`config.mk`:
```
export PLATFORM = ihp-sg13g2
export DESIGN_NAME = pipeline_hazard_controller
export DESIGN_NICKNAME = d
export VERILOG_FILES = /design/src/rtl/hazard_pkg.sv /design/src/rtl/pipeline_hazard_controller_fp_latency_counter.sv /design/src/rtl/pipeline_hazard_controller.sv
export SDC_FILE = /design/constraint.sdc
export NUM_CORES = 1
export LEC_CHECK = 0
export ABC_AREA = 1
export BUFFER_PORTS_ARGS = -buffer_cell sg13g2_buf_2
export CAP_MARGIN = 0
export CORE_AREA = 35 35 98 101
export DETAILED_ROUTE_END_ITERATION = 6
export DIE_AREA = 0 0 133 136
export MAX_ROUTING_LAYER = Metal4
export PLACE_DENSITY = 0.51
export SLEW_MARGIN = 20
export SYNTH_ARGS = -nofsm -noshare
export SYNTH_HDL_FRONTEND = slang
export SYNTH_SLANG_ARGS = --single-unit
```
`constraint.sdc`:
```
create_clock -name clk -period 1.1 [get_ports clk]
set_input_delay 0.22 -clock clk [delete_from_list [all_inputs] [get_ports clk]]
set_output_delay 0.22 -clock clk [all_outputs]
set_load 0.02 [all_outputs]
```
`src/rtl/hazard_pkg.sv`:
```
// Shared types for the pipeline hazard controller: sequencer states and the
// bundle of register write/flush controls it drives.
package hazard_pkg;

    typedef enum logic [1:0] {
        ST_IDLE     = 2'd0,
        ST_FP_BUSY  = 2'd1,
        ST_MEM_WAIT = 2'd2
    } hz_state_e;

    typedef struct packed {
        logic pc_write;
        logic if_id_write;
        logic id_exe_write;
        logic exe_mem_write;
        logic if_id_flush;
        logic id_exe_flush;
        logic exe_mem_flush;
        logic mem_wb_flush;
    } hz_ctrl_t;

    // A bubble carries no control at all; reset loads bubbles everywhere.
    localparam hz_ctrl_t CTRL_BUBBLE = '0;
    localparam hz_ctrl_t CTRL_RESET  = '1;

endpackage

```
`src/rtl/pipeline_hazard_controller_fp_latency_counter.sv`:
```
// Countdown for the remaining FP cycles in EXE: load, decrement or hold,
// with a zero flag for the sequencer.
module fp_latency_counter #(
    parameter int CNT_W = 3
) (
    input  logic             clk,
    input  logic             rst,
    input  logic             load_i,
    input  logic [CNT_W-1:0] load_val_i,
    input  logic             dec_i,
    output logic [CNT_W-1:0] cnt_o,
    output logic             zero_o
);

    logic [CNT_W-1:0] cnt_q;
    logic [CNT_W-1:0] cnt_d;

    // Neither load nor decrement means frozen, which covers memory stalls.
    always_comb begin
        cnt_d = cnt_q;
        if (load_i) begin
            cnt_d = load_val_i;
        end else if (dec_i && (cnt_q != '0)) begin
            cnt_d = cnt_q - 1'b1;
        end
    end

    always_ff @(posedge clk) begin
        if (rst) begin
            cnt_q <= '0;
        end else begin
            cnt_q <= cnt_d;
        end
    end

    assign cnt_o  = cnt_q;
    assign zero_o = (cnt_q == '0);

endmodule

```
`src/rtl/pipeline_hazard_controller.sv`:
```
// Stall/flush sequencer for the five-stage pipeline: combines memory wait,
// multi-cycle FP, load-use and taken-branch hazards into register controls.
module pipeline_hazard_controller
    import hazard_pkg::*;
#(
    parameter int FP_LATENCY = 4,
    parameter int CNT_W      = $clog2(FP_LATENCY + 1)
) (
    input  logic       clk,
    input  logic       rst,
    input  logic [4:0] ID_rs,
    input  logic [4:0] ID_rt,
    input  logic [4:0] ID_EXE_DstReg,
    input  logic       ID_EXE_MemtoReg,
    input  logic       EXE_floatop,
    input  logic       EXE_MEM_memAccess,
    input  logic       dmem_ready,
    input  logic       branch_taken,
    output logic       dmem_req,
    output logic       PC_write,
    output logic       IF_ID_write,
    output logic       ID_EXE_write,
    output logic       EXE_MEM_write,
    output logic       IF_ID_flush,
    output logic       ID_EXE_flush,
    output logic       EXE_MEM_flush,
    output logic       MEM_WB_flush
);

    localparam bit FP_MULTI  = (FP_LATENCY > 1);
    localparam int FP_RELOAD = FP_MULTI ? (FP_LATENCY - 2) : 0;

    hz_state_e        state_q;
    hz_state_e        state_d;
    logic [CNT_W-1:0] fp_cnt;
    logic             fp_cnt_zero;
    logic             cnt_load;
    logic             cnt_dec;

    logic     mem_stall;
    logic     load_use;
    logic     fp_stall;
    hz_ctrl_t ctrl;

    assign mem_stall = EXE_MEM_memAccess & ~dmem_ready;
    assign load_use  = ID_EXE_MemtoReg & (ID_EXE_DstReg != 5'd0) &
                       ((ID_EXE_DstReg == ID_rs) | (ID_EXE_DstReg == ID_rt));
    // The first FP cycle stalls from IDLE; FP_BUSY covers the rest.
    assign fp_stall  = ((state_q == ST_IDLE) & EXE_floatop & FP_MULTI) |
                       ((state_q == ST_FP_BUSY) & ~fp_cnt_zero);

    fp_latency_counter #(
        .CNT_W(CNT_W)
    ) u_fp_cnt (
        .clk       (clk),
        .rst       (rst),
        .load_i    (cnt_load),
        .load_val_i(CNT_W'(FP_RELOAD)),
        .dec_i     (cnt_dec),
        .cnt_o     (fp_cnt),
        .zero_o    (fp_cnt_zero)
    );

    always_comb begin
        state_d  = state_q;
        cnt_load = 1'b0;
        cnt_dec  = 1'b0;
        case (state_q)
            ST_IDLE: begin
                if (mem_stall) begin
                    state_d = ST_MEM_WAIT;
                end else if (fp_stall) begin
                    state_d  = ST_FP_BUSY;
                    cnt_load = 1'b1;
                end
            end
            ST_FP_BUSY: begin
                if (mem_stall) begin
                    state_d = ST_MEM_WAIT;
                end else if (fp_cnt_zero) begin
                    state_d = ST_IDLE;
                end else begin
                    cnt_dec = 1'b1;
                end
            end
            ST_MEM_WAIT: begin
                // Resume an FP op that the memory stall interrupted.
                if (dmem_ready) begin
                    state_d = fp_cnt_zero ? ST_IDLE : ST_FP_BUSY;
                end
            end
            default: state_d = ST_IDLE;
        endcase
    end

    always_ff @(posedge clk) begin
        if (rst) begin
            state_q <= ST_IDLE;
        end else begin
            state_q <= state_d;
        end
    end

    always_comb begin
        ctrl = CTRL_BUBBLE;
        if (rst) begin
            ctrl = CTRL_RESET;
        end else begin
            ctrl.pc_write      = ~(mem_stall | fp_stall | load_use);
            ctrl.if_id_write   = ~(mem_stall | fp_stall | load_use);
            ctrl.id_exe_write  = ~(mem_stall | fp_stall);
            ctrl.exe_mem_write = ~mem_stall;
            ctrl.if_id_flush   = branch_taken & ~(mem_stall | fp_stall | load_use);
            ctrl.id_exe_flush  = load_use & ~(mem_stall | fp_stall);
            ctrl.exe_mem_flush = fp_stall & ~mem_stall;
            ctrl.mem_wb_flush  = mem_stall;
        end
    end

    assign PC_write      = ctrl.pc_write;
    assign IF_ID_write   = ctrl.if_id_write;
    assign ID_EXE_write  = ctrl.id_exe_write;
    assign EXE_MEM_write = ctrl.exe_mem_write;
    assign IF_ID_flush   = ctrl.if_id_flush;
    assign ID_EXE_flush  = ctrl.id_exe_flush;
    assign EXE_MEM_flush = ctrl.exe_mem_flush;
    assign MEM_WB_flush  = ctrl.mem_wb_flush;
    assign dmem_req      = EXE_MEM_memAccess & ~rst;

endmodule

```
# Word level (Yosys, flattened, before mapping)
# Cells that the tools add are included.
[op_classes] n_addsub=1 multipliers=0 div_mod_pow=0 magnitude_cmp=0 n_eq_ne=7 shift=0 mux=16 bitwise_logic=19 n_reduce_logical=8
[op_table] operator="2-to-1 mux 2 bit" n=7
[op_table] operator="equality test 5 bit" n=2
[op_table] operator="AND 1 bit" n=9
[op_table] operator="2-to-1 mux 8 bit" n=1
[op_table] operator="2-to-1 mux 1 bit" n=7
[op_table] operator="inequality test 3 bit (second input constant)" n=2
[op_table] operator="NOT 1 bit" n=6
[op_table] operator="one-hot mux 2 bit (3 select lines)" n=1
[op_table] operator="nonzero test 5 bit" n=1
[op_table] operator="OR 1 bit" n=4
[op_table] operator="logical NOT 3 bit" n=1
[op_table] operator="AND reduction 3 bit" n=1
[op_table] operator="nonzero test 3 bit" n=1
[op_table] operator="subtractor 3 x 1 -> 3 bit (second input constant)" n=1
[op_table] operator="equality test 2 x 1 -> 1 bit (second input constant)" n=1
[op_table] operator="equality test 2 bit (second input constant)" n=1
[op_table] operator="logical NOT 2 bit" n=1
[op_table] operator="inequality test 2 bit (second input constant)" n=1
[op_table] operator="nonzero test 2 bit" n=1
[op_table] operator="OR reduction 2 bit" n=1
[op_table] operator="logical AND 1 bit" n=1
[totals] regBits=5 latchBits=0 ram_bits=0 rom_bits=0 input_bits=22 out_inout_bits=9 word_cells=54 mem_count=0

# Longest topological paths before layout
# Gate-level depths: netlist (run 1).
[depth] word_depth=9 ltp_mapped=9 mapped_depth_nobuf=8

# Cells and area by module
# A second synthesis (run 1) with hierarchy kept.
[hier_totals] hier_cells=94 area_unflattened_um2=1027.0
[by_module_without_submodules] mod="pipeline_hazard_controller" instances=1 cells_each=64 area_per_inst_um2=653.2 seq_area_each_um2=98.0
[by_module_without_submodules] mod="fp_latency_counter" instances=1 cells_each=30 area_per_inst_um2=373.8 seq_area_each_um2=147.0

# Least setup slack after synthesis (run 1)
# Ideal clock, no wire load.
[synth_timing] path_type="input-to-output" from="input ID_EXE_DstReg[0]" to="output PC_write" t_arrival_ns=0.865 t_required_ns=0.880 slack_ns=0.015 cell_stages=9 n_path_buf=1 cell_sequence="xnor2_1 nand2_1 nor2_1 nand2_1 nand2_1 nand2_1 nand2_1 nand2_1 buf_1"
[synth_between] elab_chain_cells=6 word_cells_on_any_way=9 cone_classes="eq/ne: 2; mux: 1; bitwise: 5; reduce/logical: 1"
[synth_rtl] element="from (decl)" line="pipeline_hazard_controller.sv:13" rtl="input logic [4:0] ID_EXE_DstReg,"
[synth_rtl] element="equality test 5 bit / nonzero test 5 bit (equally long branches)" line="pipeline_hazard_controller.sv:47, pipeline_hazard_controller.sv:46"
[synth_rtl] element="OR 1 bit / AND 1 bit (equally long branches)" line="pipeline_hazard_controller.sv:47, pipeline_hazard_controller.sv:46"
[synth_rtl] element="AND 1 bit *" line="pipeline_hazard_controller.sv:46" rtl="assign load_use = ID_EXE_MemtoReg & (ID_EXE_DstReg != 5'd0) &"
[synth_rtl] element="OR 1 bit *" line="pipeline_hazard_controller.sv:109" rtl="ctrl.pc_write = ~(mem_stall | fp_stall | load_use);"
[synth_rtl] element="NOT 1 bit *" line="pipeline_hazard_controller.sv:109"
[synth_rtl] element="2-to-1 mux 8 bit *" line="pipeline_hazard_controller.sv:106" rtl="if (rst) begin"
[synth_rtl] element="to (decl)" line="pipeline_hazard_controller.sv:20" rtl="output logic PC_write,"
# Every way passes the cells marked *; elsewhere a longest branch is shown, timed or not.

# Final worst setup path (run 1)
[layout_timing] from="register u_fp_cnt.cnt_q[1], in the netlist u_fp_cnt.cnt_o[1]" to="output ID_EXE_flush"
[layout_between] elab_chain_cells=8
[layout_rtl] element="from (decl)" line="pipeline_hazard_controller_fp_latency_counter.sv:15" rtl="logic [CNT_W-1:0] cnt_q;"
[layout_rtl] element="from (signal assigned)" line="pipeline_hazard_controller_fp_latency_counter.sv:32" rtl="cnt_q <= cnt_d;"
[layout_rtl] element="logical NOT 3 bit" line="pipeline_hazard_controller_fp_latency_counter.sv:37" rtl="assign zero_o = (cnt_q == '0);"
[layout_rtl] element="NOT 1 bit" line="pipeline_hazard_controller.sv:50" rtl="((state_q == ST_FP_BUSY) & ~fp_cnt_zero);"
[layout_rtl] element="AND 1 bit" line="pipeline_hazard_controller.sv:50"
[layout_rtl] element="OR 1 bit" line="pipeline_hazard_controller.sv:49" rtl="assign fp_stall = ((state_q == ST_IDLE) & EXE_floatop & FP_MULTI) |"
[layout_rtl] element="OR 1 bit" line="pipeline_hazard_controller.sv:114" rtl="ctrl.id_exe_flush = load_use & ~(mem_stall | fp_stall);"
[layout_rtl] element="NOT 1 bit" line="pipeline_hazard_controller.sv:114"
[layout_rtl] element="AND 1 bit" line="pipeline_hazard_controller.sv:114"
[layout_rtl] element="2-to-1 mux 8 bit" line="pipeline_hazard_controller.sv:106"
[layout_rtl] element="to (decl)" line="pipeline_hazard_controller.sv:25" rtl="output logic ID_EXE_flush,"
# Every way passes these cells.

==> results.json, run 1 <==
{
  "outcome": "finished, violations left",
  "failed_checks": "negative setup slack",
  "syn_avg_cell_area_um2": 11.23,
  "pin_count": 31,
  "ir_drop_uv": 2790,
  "cp-end-kind": "primary output",
  "grt_pass1_wl_um": 4356,
  "grt_pass1_vias": 655,
  "hold_buffers": 0,
  "gp_congestion": 0.6090,
  "report.final.slew_viol_count": 0,
  "chipHeight_um": 136,
  "ys_top_cells_by_count": "nand2_1, nor2_1, xnor2_1, inv_1",
  "drive_gt1_share_pct": 40.77,
  "clk_pin_slew_ns": 0.03,
  "arrival_ns": 0.94,
  "port_buffers": 30,
  "drc": 0,
  "power.density_nw_per_um2": 421.7,
  "setup_ws_ns": -0.05958,
  "dieWidth_um": 133,
  "drv_fanout": 0,
  "synth-main-ff-cell": "dfrbpq_1",
  "syn-cell-area_um2": 943.5,
  "multiInputGateArea_um2": 644.1,
  "post-route-period-util_pct": 105.4,
  "relSlewSlack_pct": 92.27,
  "setup-tns-final_ns": -0.2227,
  "dieArea_um2": 18090,
  "max_freq_mhz": 862.4,
  "r2r-end": "u_fp_cnt.cnt_o[1]$_SDFFE_PP0P_",
  "worstRegToRegCells": 8,
  "tightest_slew_ns": 0.1939,
  "area_delta_synth_final_pct": 50.38,
  "cp-startpoint": "u_fp_cnt.cnt_o[1]$_SDFFE_PP0P_",
  "rsz0062_at_grt": "true",
  "htree_num_levels": 1,
  "hold_viol_final": 0,
  "nFillCells": 269,
  "reg2reg_slack_ns": 0.18,
  "utilization_pct": 37.31,
  "dp_hpwl_um": 2610,
  "cap_violations": 0,
  "cts_buffer_depth": 2,
  "cp_max_fo": 3,
  "antenna_found_initial": 0,
  "grt.overflow.total": 0,
  "ys_top_cells_by_area": "dfrbpq_1, nand2_1, xnor2_1, nor2_1, nand3_1",
  "placedCellCount": 123,
  "detail_route.wl_per_cell_um": 22.95,
  "grt_usage_pct": 3.214,
  "period_needed_ns": 1.160,
  "synth_area_leader_cell": "dfrbpq_1",
  "numCtsBuffers": 3,
  "cts_tree": "built",
  "synth_top_area_share_pct": 25.96,
  "finalSetupViolations": 5,
  "core_area_um2": 3803,
  "p_total_mw": 0.5983,
  "synth-seq-cells": 5,
  "critPathLaunchType": "flip-flop",
  "fin_cells": 130,
  "fin_skew_ns": 0.002138,
  "ys_warn_count": 1,
  "regArea_um2": 248.6,
  "grt_max_degree": 9,
  "clk_latency_ns": 0.14,
  "rows": 16,
  "numClockSinks": 5,
  "crit_type": "flip-flop to primary output",
  "yosys.cell_types.count": 19,
  "nets": 153,
  "vias": 610,
  "pre_cts_ws_ns": -0.07477,
  "worstReg2RegStart": "u_fp_cnt.cnt_o[0]$_SDFFE_PP0P_",
  "crit_end": "ID_EXE_flush",
  "yosysSeqAreaShare_pct": 25.96,
  "yosysMostFrequentCell": "nand2_1",
  "cts-root-buf": "buf_2",
  "wirelength_um": 2984,
  "initial_core_util_pct": 24.81,
  "hold_class": "input pin to flip-flop",
  "p_leak_nw": 153.4,
  "ant_nets": 0,
  "cp.required_ns": 0.88,
  "viasPerCell": 4.692,
  "hp-start": "rst",
  "dr.pass1.iters": 4,
  "tap_cells": 0,
  "postSynthCellCount": 84,
  "n_antenna_cell": 0,
  "drtIter0Drc": 16
}
==> kinds of logic after synthesis <==
group	after synthesis	share of synthesized area, %
AND/OR/NAND/NOR	46	38.66
buffers and inverters	12	8.847
XOR/XNOR	11	16.92
AO/OA/AOI/OAI	9	8.843
flip-flops	5	25.96
other	1	0.7693
==> through the flow <==
stage	instance area, um2	hold WS, ns
2_1_floorplan	972.5	0.2505
3_3_place_gp	1281	0.2638
3_5_place_dp	1281	0.2657
4_1_cts	1350	0.2325
5_1_grt	1419	0.2331
6_report	1419	0.2353
==> state kept, by name, indices dropped and copies added (netlist names) <==
| signal | count |
|---|---|
| u_fp_cnt.cnt_o | 3 |
| state_q | 2 |
==> worst max-delay path, cell delays in order, from the launching register on <==
cell and delay (ns):
dfrbpq_2 0.19, inv_4 0.03, nand3_1 0.09, nand3_1 0.09, nand2_2 0.06, nor2_2 0.08
inv_2 0.04, o21ai_1 0.09, buf_2 0.12
==> cell type report <==
class	count	share of cell area, %
Multi-Input combinational cell	66	45.40
Tie cell	5	2.558
Timing Repair Buffer	39	26.85
Clock buffer	3	1.918
Sequential cell	5	17.52
Inverter	11	5.371
Clock inverter	1	0.3836
==> report_power, final <==
group | switching, mW | total (mW) | internal, mW
logic | 0.118 | 0.224 | 0.106
registers | 0.00911 | 0.275 | 0.266
clock network | 0.0432 | 0.0994 | 0.0561
total | 0.170 | 0.598 | 0.428
==> metal layers <==
metal	wire length, um	global-route usage, %
Metal5	0	-
Metal3	958	2.931
Metal2	2022	6.795
Metal4	4	0
==> what timing repair did <==
action	CTS	global route
setup buffers	2	1
pin swaps	8	6
gates resized for setup	4	11
setup endpoints to repair	5	6
==> worst min path at each step <==
stage | end | slack, ns | cells after the start
floorplan | u_fp_cnt.cnt_o[2]$_SDFFE_PP0P_ | 0.25 | 2
global route | state_q[1]$_SDFFE_PP0P_ | 0.23 | 2
finish | u_fp_cnt.cnt_o[1]$_SDFFE_PP0P_ | 0.24 | 2
CTS | u_fp_cnt.cnt_o[1]$_SDFFE_PP0P_ | 0.23 | 2
global placement | u_fp_cnt.cnt_o[2]$_SDFFE_PP0P_ | 0.26 | 2
detailed placement | u_fp_cnt.cnt_o[2]$_SDFFE_PP0P_ | 0.27 | 2
==> cells in the final DEF, fill, tap and decap left out <==
cell type	instances
dfrbpq_2	2
o21ai_1	4
xnor2_1	8
buf_1	9
inv_2	3
nor2_2	3
nand3_1	5
nand4_1	1
tiehi	5
a22oi_1	1
inv_1	7
buf_8	3
xor2_1	3
nand2_2	10
inv_4	2
nor2_1	8
a21oi_1	4
buf_2	30
nand2_1	15
nor2b_1	2
dfrbpq_1	3
nor3_1	2
Note: power is estimated with default switching activity, not from simulation.
==> inputs of run 2 (changes only) <==
- SKIP_LAST_GASP: unset -> 1
==> results.json, run 2 (synthesis gave the netlist of run 1 again) <==
{
  "viasPerCell": 4.646,
  "p_total_mw": 0.5838,
  "port_buffers": 30,
  "placedCellCount": 123,
  "numCtsBuffers": 3,
  "cp.required_ns": 0.88,
  "chipHeight_um": 136,
  "final_cell_mix": "buf_2, nand2_1, buf_1",
  "ant_nets": 0,
  "p_leak_nw": 154.6,
  "largest_reg_flops": 3,
  "gp_congestion": 0.6090,
  "crit_chain": "inv_4 -> nand3_1 -> nand3_1 -> nand2_2 -> nor2_2 -> inv_2 -> o21ai_1 -> buf_2",
  "pin_count": 31,
  "fin_area_um2": 1383,
  "clk_pin_slew_ns": 0.03,
  "nets": 153,
  "grt.overflow.total": 0,
  "tightest_slew_ns": 0.1799,
  "htree_num_levels": 1,
  "p_comb_share_pct": 35.8,
  "rsz0062_at_grt": "true",
  "grt_max_degree": 9,
  "switching_share_pct": 28.50,
  "hp-start": "rst",
  "outcome": "finished, violations left",
  "busiest_layer": "Metal2",
  "initial_core_util_pct": 24.81,
  "crit_type": "flip-flop to primary output",
  "clk_latency_ns": 0.14,
  "wirelength_um": 2950,
  "core_area_um2": 3803,
  "area_delta_synth_final_pct": 46.54,
  "slowest_stage": "dfrbpq_2",
  "r2r-end": "u_fp_cnt.cnt_o[1]$_SDFFE_PP0P_",
  "fin_cells": 130,
  "path_buf_inv": 3,
  "hold_buffers": 0,
  "use_metal2_pct": 6.795,
  "hold_class": "input pin to flip-flop",
  "finalSetupViolations": 5,
  "p_sw_mw": 0.1664,
  "cts-root-buf": "buf_2",
  "report.final.slew_viol_count": 0,
  "fin_skew_ns": 0.002199,
  "power_frac_seq_pct": 47.1,
  "relSlewSlack_pct": 92.83,
  "worstRegToRegCells": 8,
  "detail_route.wl_per_cell_um": 22.69,
  "vias": 604,
  "hold_path_end": "u_fp_cnt.cnt_o[1]$_SDFFE_PP0P_",
  "power.density_nw_per_um2": 422.2,
  "metal4_usage_pct": 0,
  "dp_hpwl_um": 2610,
  "cpPeakStageDelay_ns": 0.19,
  "critPathLaunchType": "flip-flop",
  "tap_cells": 0,
  "arrival_ns": 0.94,
  "crit_top_cell": "nand3_1",
  "cp-end-kind": "primary output",
  "worstReg2RegStart": "u_fp_cnt.cnt_o[0]$_SDFFE_PP0P_",
  "p_int_mw": 0.4172,
  "cts_buffer_depth": 2,
  "dr.pass1.iters": 4,
  "antenna_found_initial": 0,
  "failed_checks": "negative setup slack",
  "setup_ws_ns": -0.05611,
  "post-route-period-util_pct": 105.1,
  "utilization_pct": 36.36,
  "rows": 16,
  "pwr-share-clk_pct": 17.0,
  "n_antenna_cell": 0,
  "dpl-instance-area_um2": 1281,
  "metal3_usage_pct": 2.931,
  "ir_drop_uv": 2796,
  "hold_viol_final": 0,
  "cp_max_fo": 3,
  "period_needed_ns": 1.156,
  "holdPathStages": 2,
  "drv_fanout": 0,
  "max_freq_mhz": 865.0,
  "reg2reg_slack_ns": 0.17,
  "setup-tns-final_ns": -0.1829,
  "cts_tree": "built",
  "grt_pass1_vias": 655,
  "drc": 0,
  "layout_commonest_cell": "buf_2",
  "dieWidth_um": 133,
  "grt_pass1_wl_um": 4356,
  "drive_gt1_share_pct": 39.23,
  "path_delay_family": "simple AND/OR/NAND/NOR gates",
  "pre_cts_ws_ns": -0.07477,
  "grt_usage_pct": 3.214,
  "numClockSinks": 5,
  "cap_violations": 0,
  "hold_slack_ns": 0.2354,
  "dieArea_um2": 18090,
  "drtIter0Drc": 15
}
-- run 2: cell count changes in the layout (fill, tap and decap cells not counted) --
cell / change
buf_2: +2
buf_8: -2
nand2_2: -2
nand2_1: +2
-- run 2: cell type report --
cell class,instances,area (um2)
fillers,271,2420
multi-input cells,66,636.9
repair buffers,39,352.0
flip-flops and latches,5,248.6
inverters,11,76.20
tie cells,5,36.29
clock buffers,3,27.22
clock inverters,1,5.443
-- run 2: timing repair --
action,CTS,global route
cloned,0,0
setup buffers,2,1
endpoints found under the setup margin,5,6
resized for setup,3,8
pin swaps,8,6
-- run 2: worst max path at each step --
stage               cells past startpoint                      startpoint  slack (ns)            to
floorplan                               9                ID_EXE_DstReg[0]        0.01      PC_write
global placement                        9                ID_EXE_DstReg[0]       -0.05  ID_EXE_flush
detailed placement                      9                ID_EXE_DstReg[0]       -0.07  ID_EXE_flush
CTS                                     8  u_fp_cnt.cnt_o[1]$_SDFFE_PP0P_       -0.06  ID_EXE_flush
global route                            8  u_fp_cnt.cnt_o[2]$_SDFFE_PP0P_       -0.15  ID_EXE_flush
finish                                  8  u_fp_cnt.cnt_o[1]$_SDFFE_PP0P_       -0.06  ID_EXE_flush
-- run 2: power groups by stage --
stage | sequential [mW] | clock [mW] | combinational [mW]
global route | 0.276 | 0.113 | 0.233
detailed placement | 0.277 | 0 | 0.193
floorplan | 0.276 | 0 | 0.116
CTS | 0.275 | 0.104 | 0.198
finish | 0.275 | 0.0994 | 0.209
global placement | 0.277 | 0 | 0.195
-- run 2: per-layer routing --
layer / vias to the layer above / wire, um
Metal1: 352 / -
Metal2: 252 / 1991
Metal3: 0 / 958
Metal4: 0 / 0
Metal5: - / 0
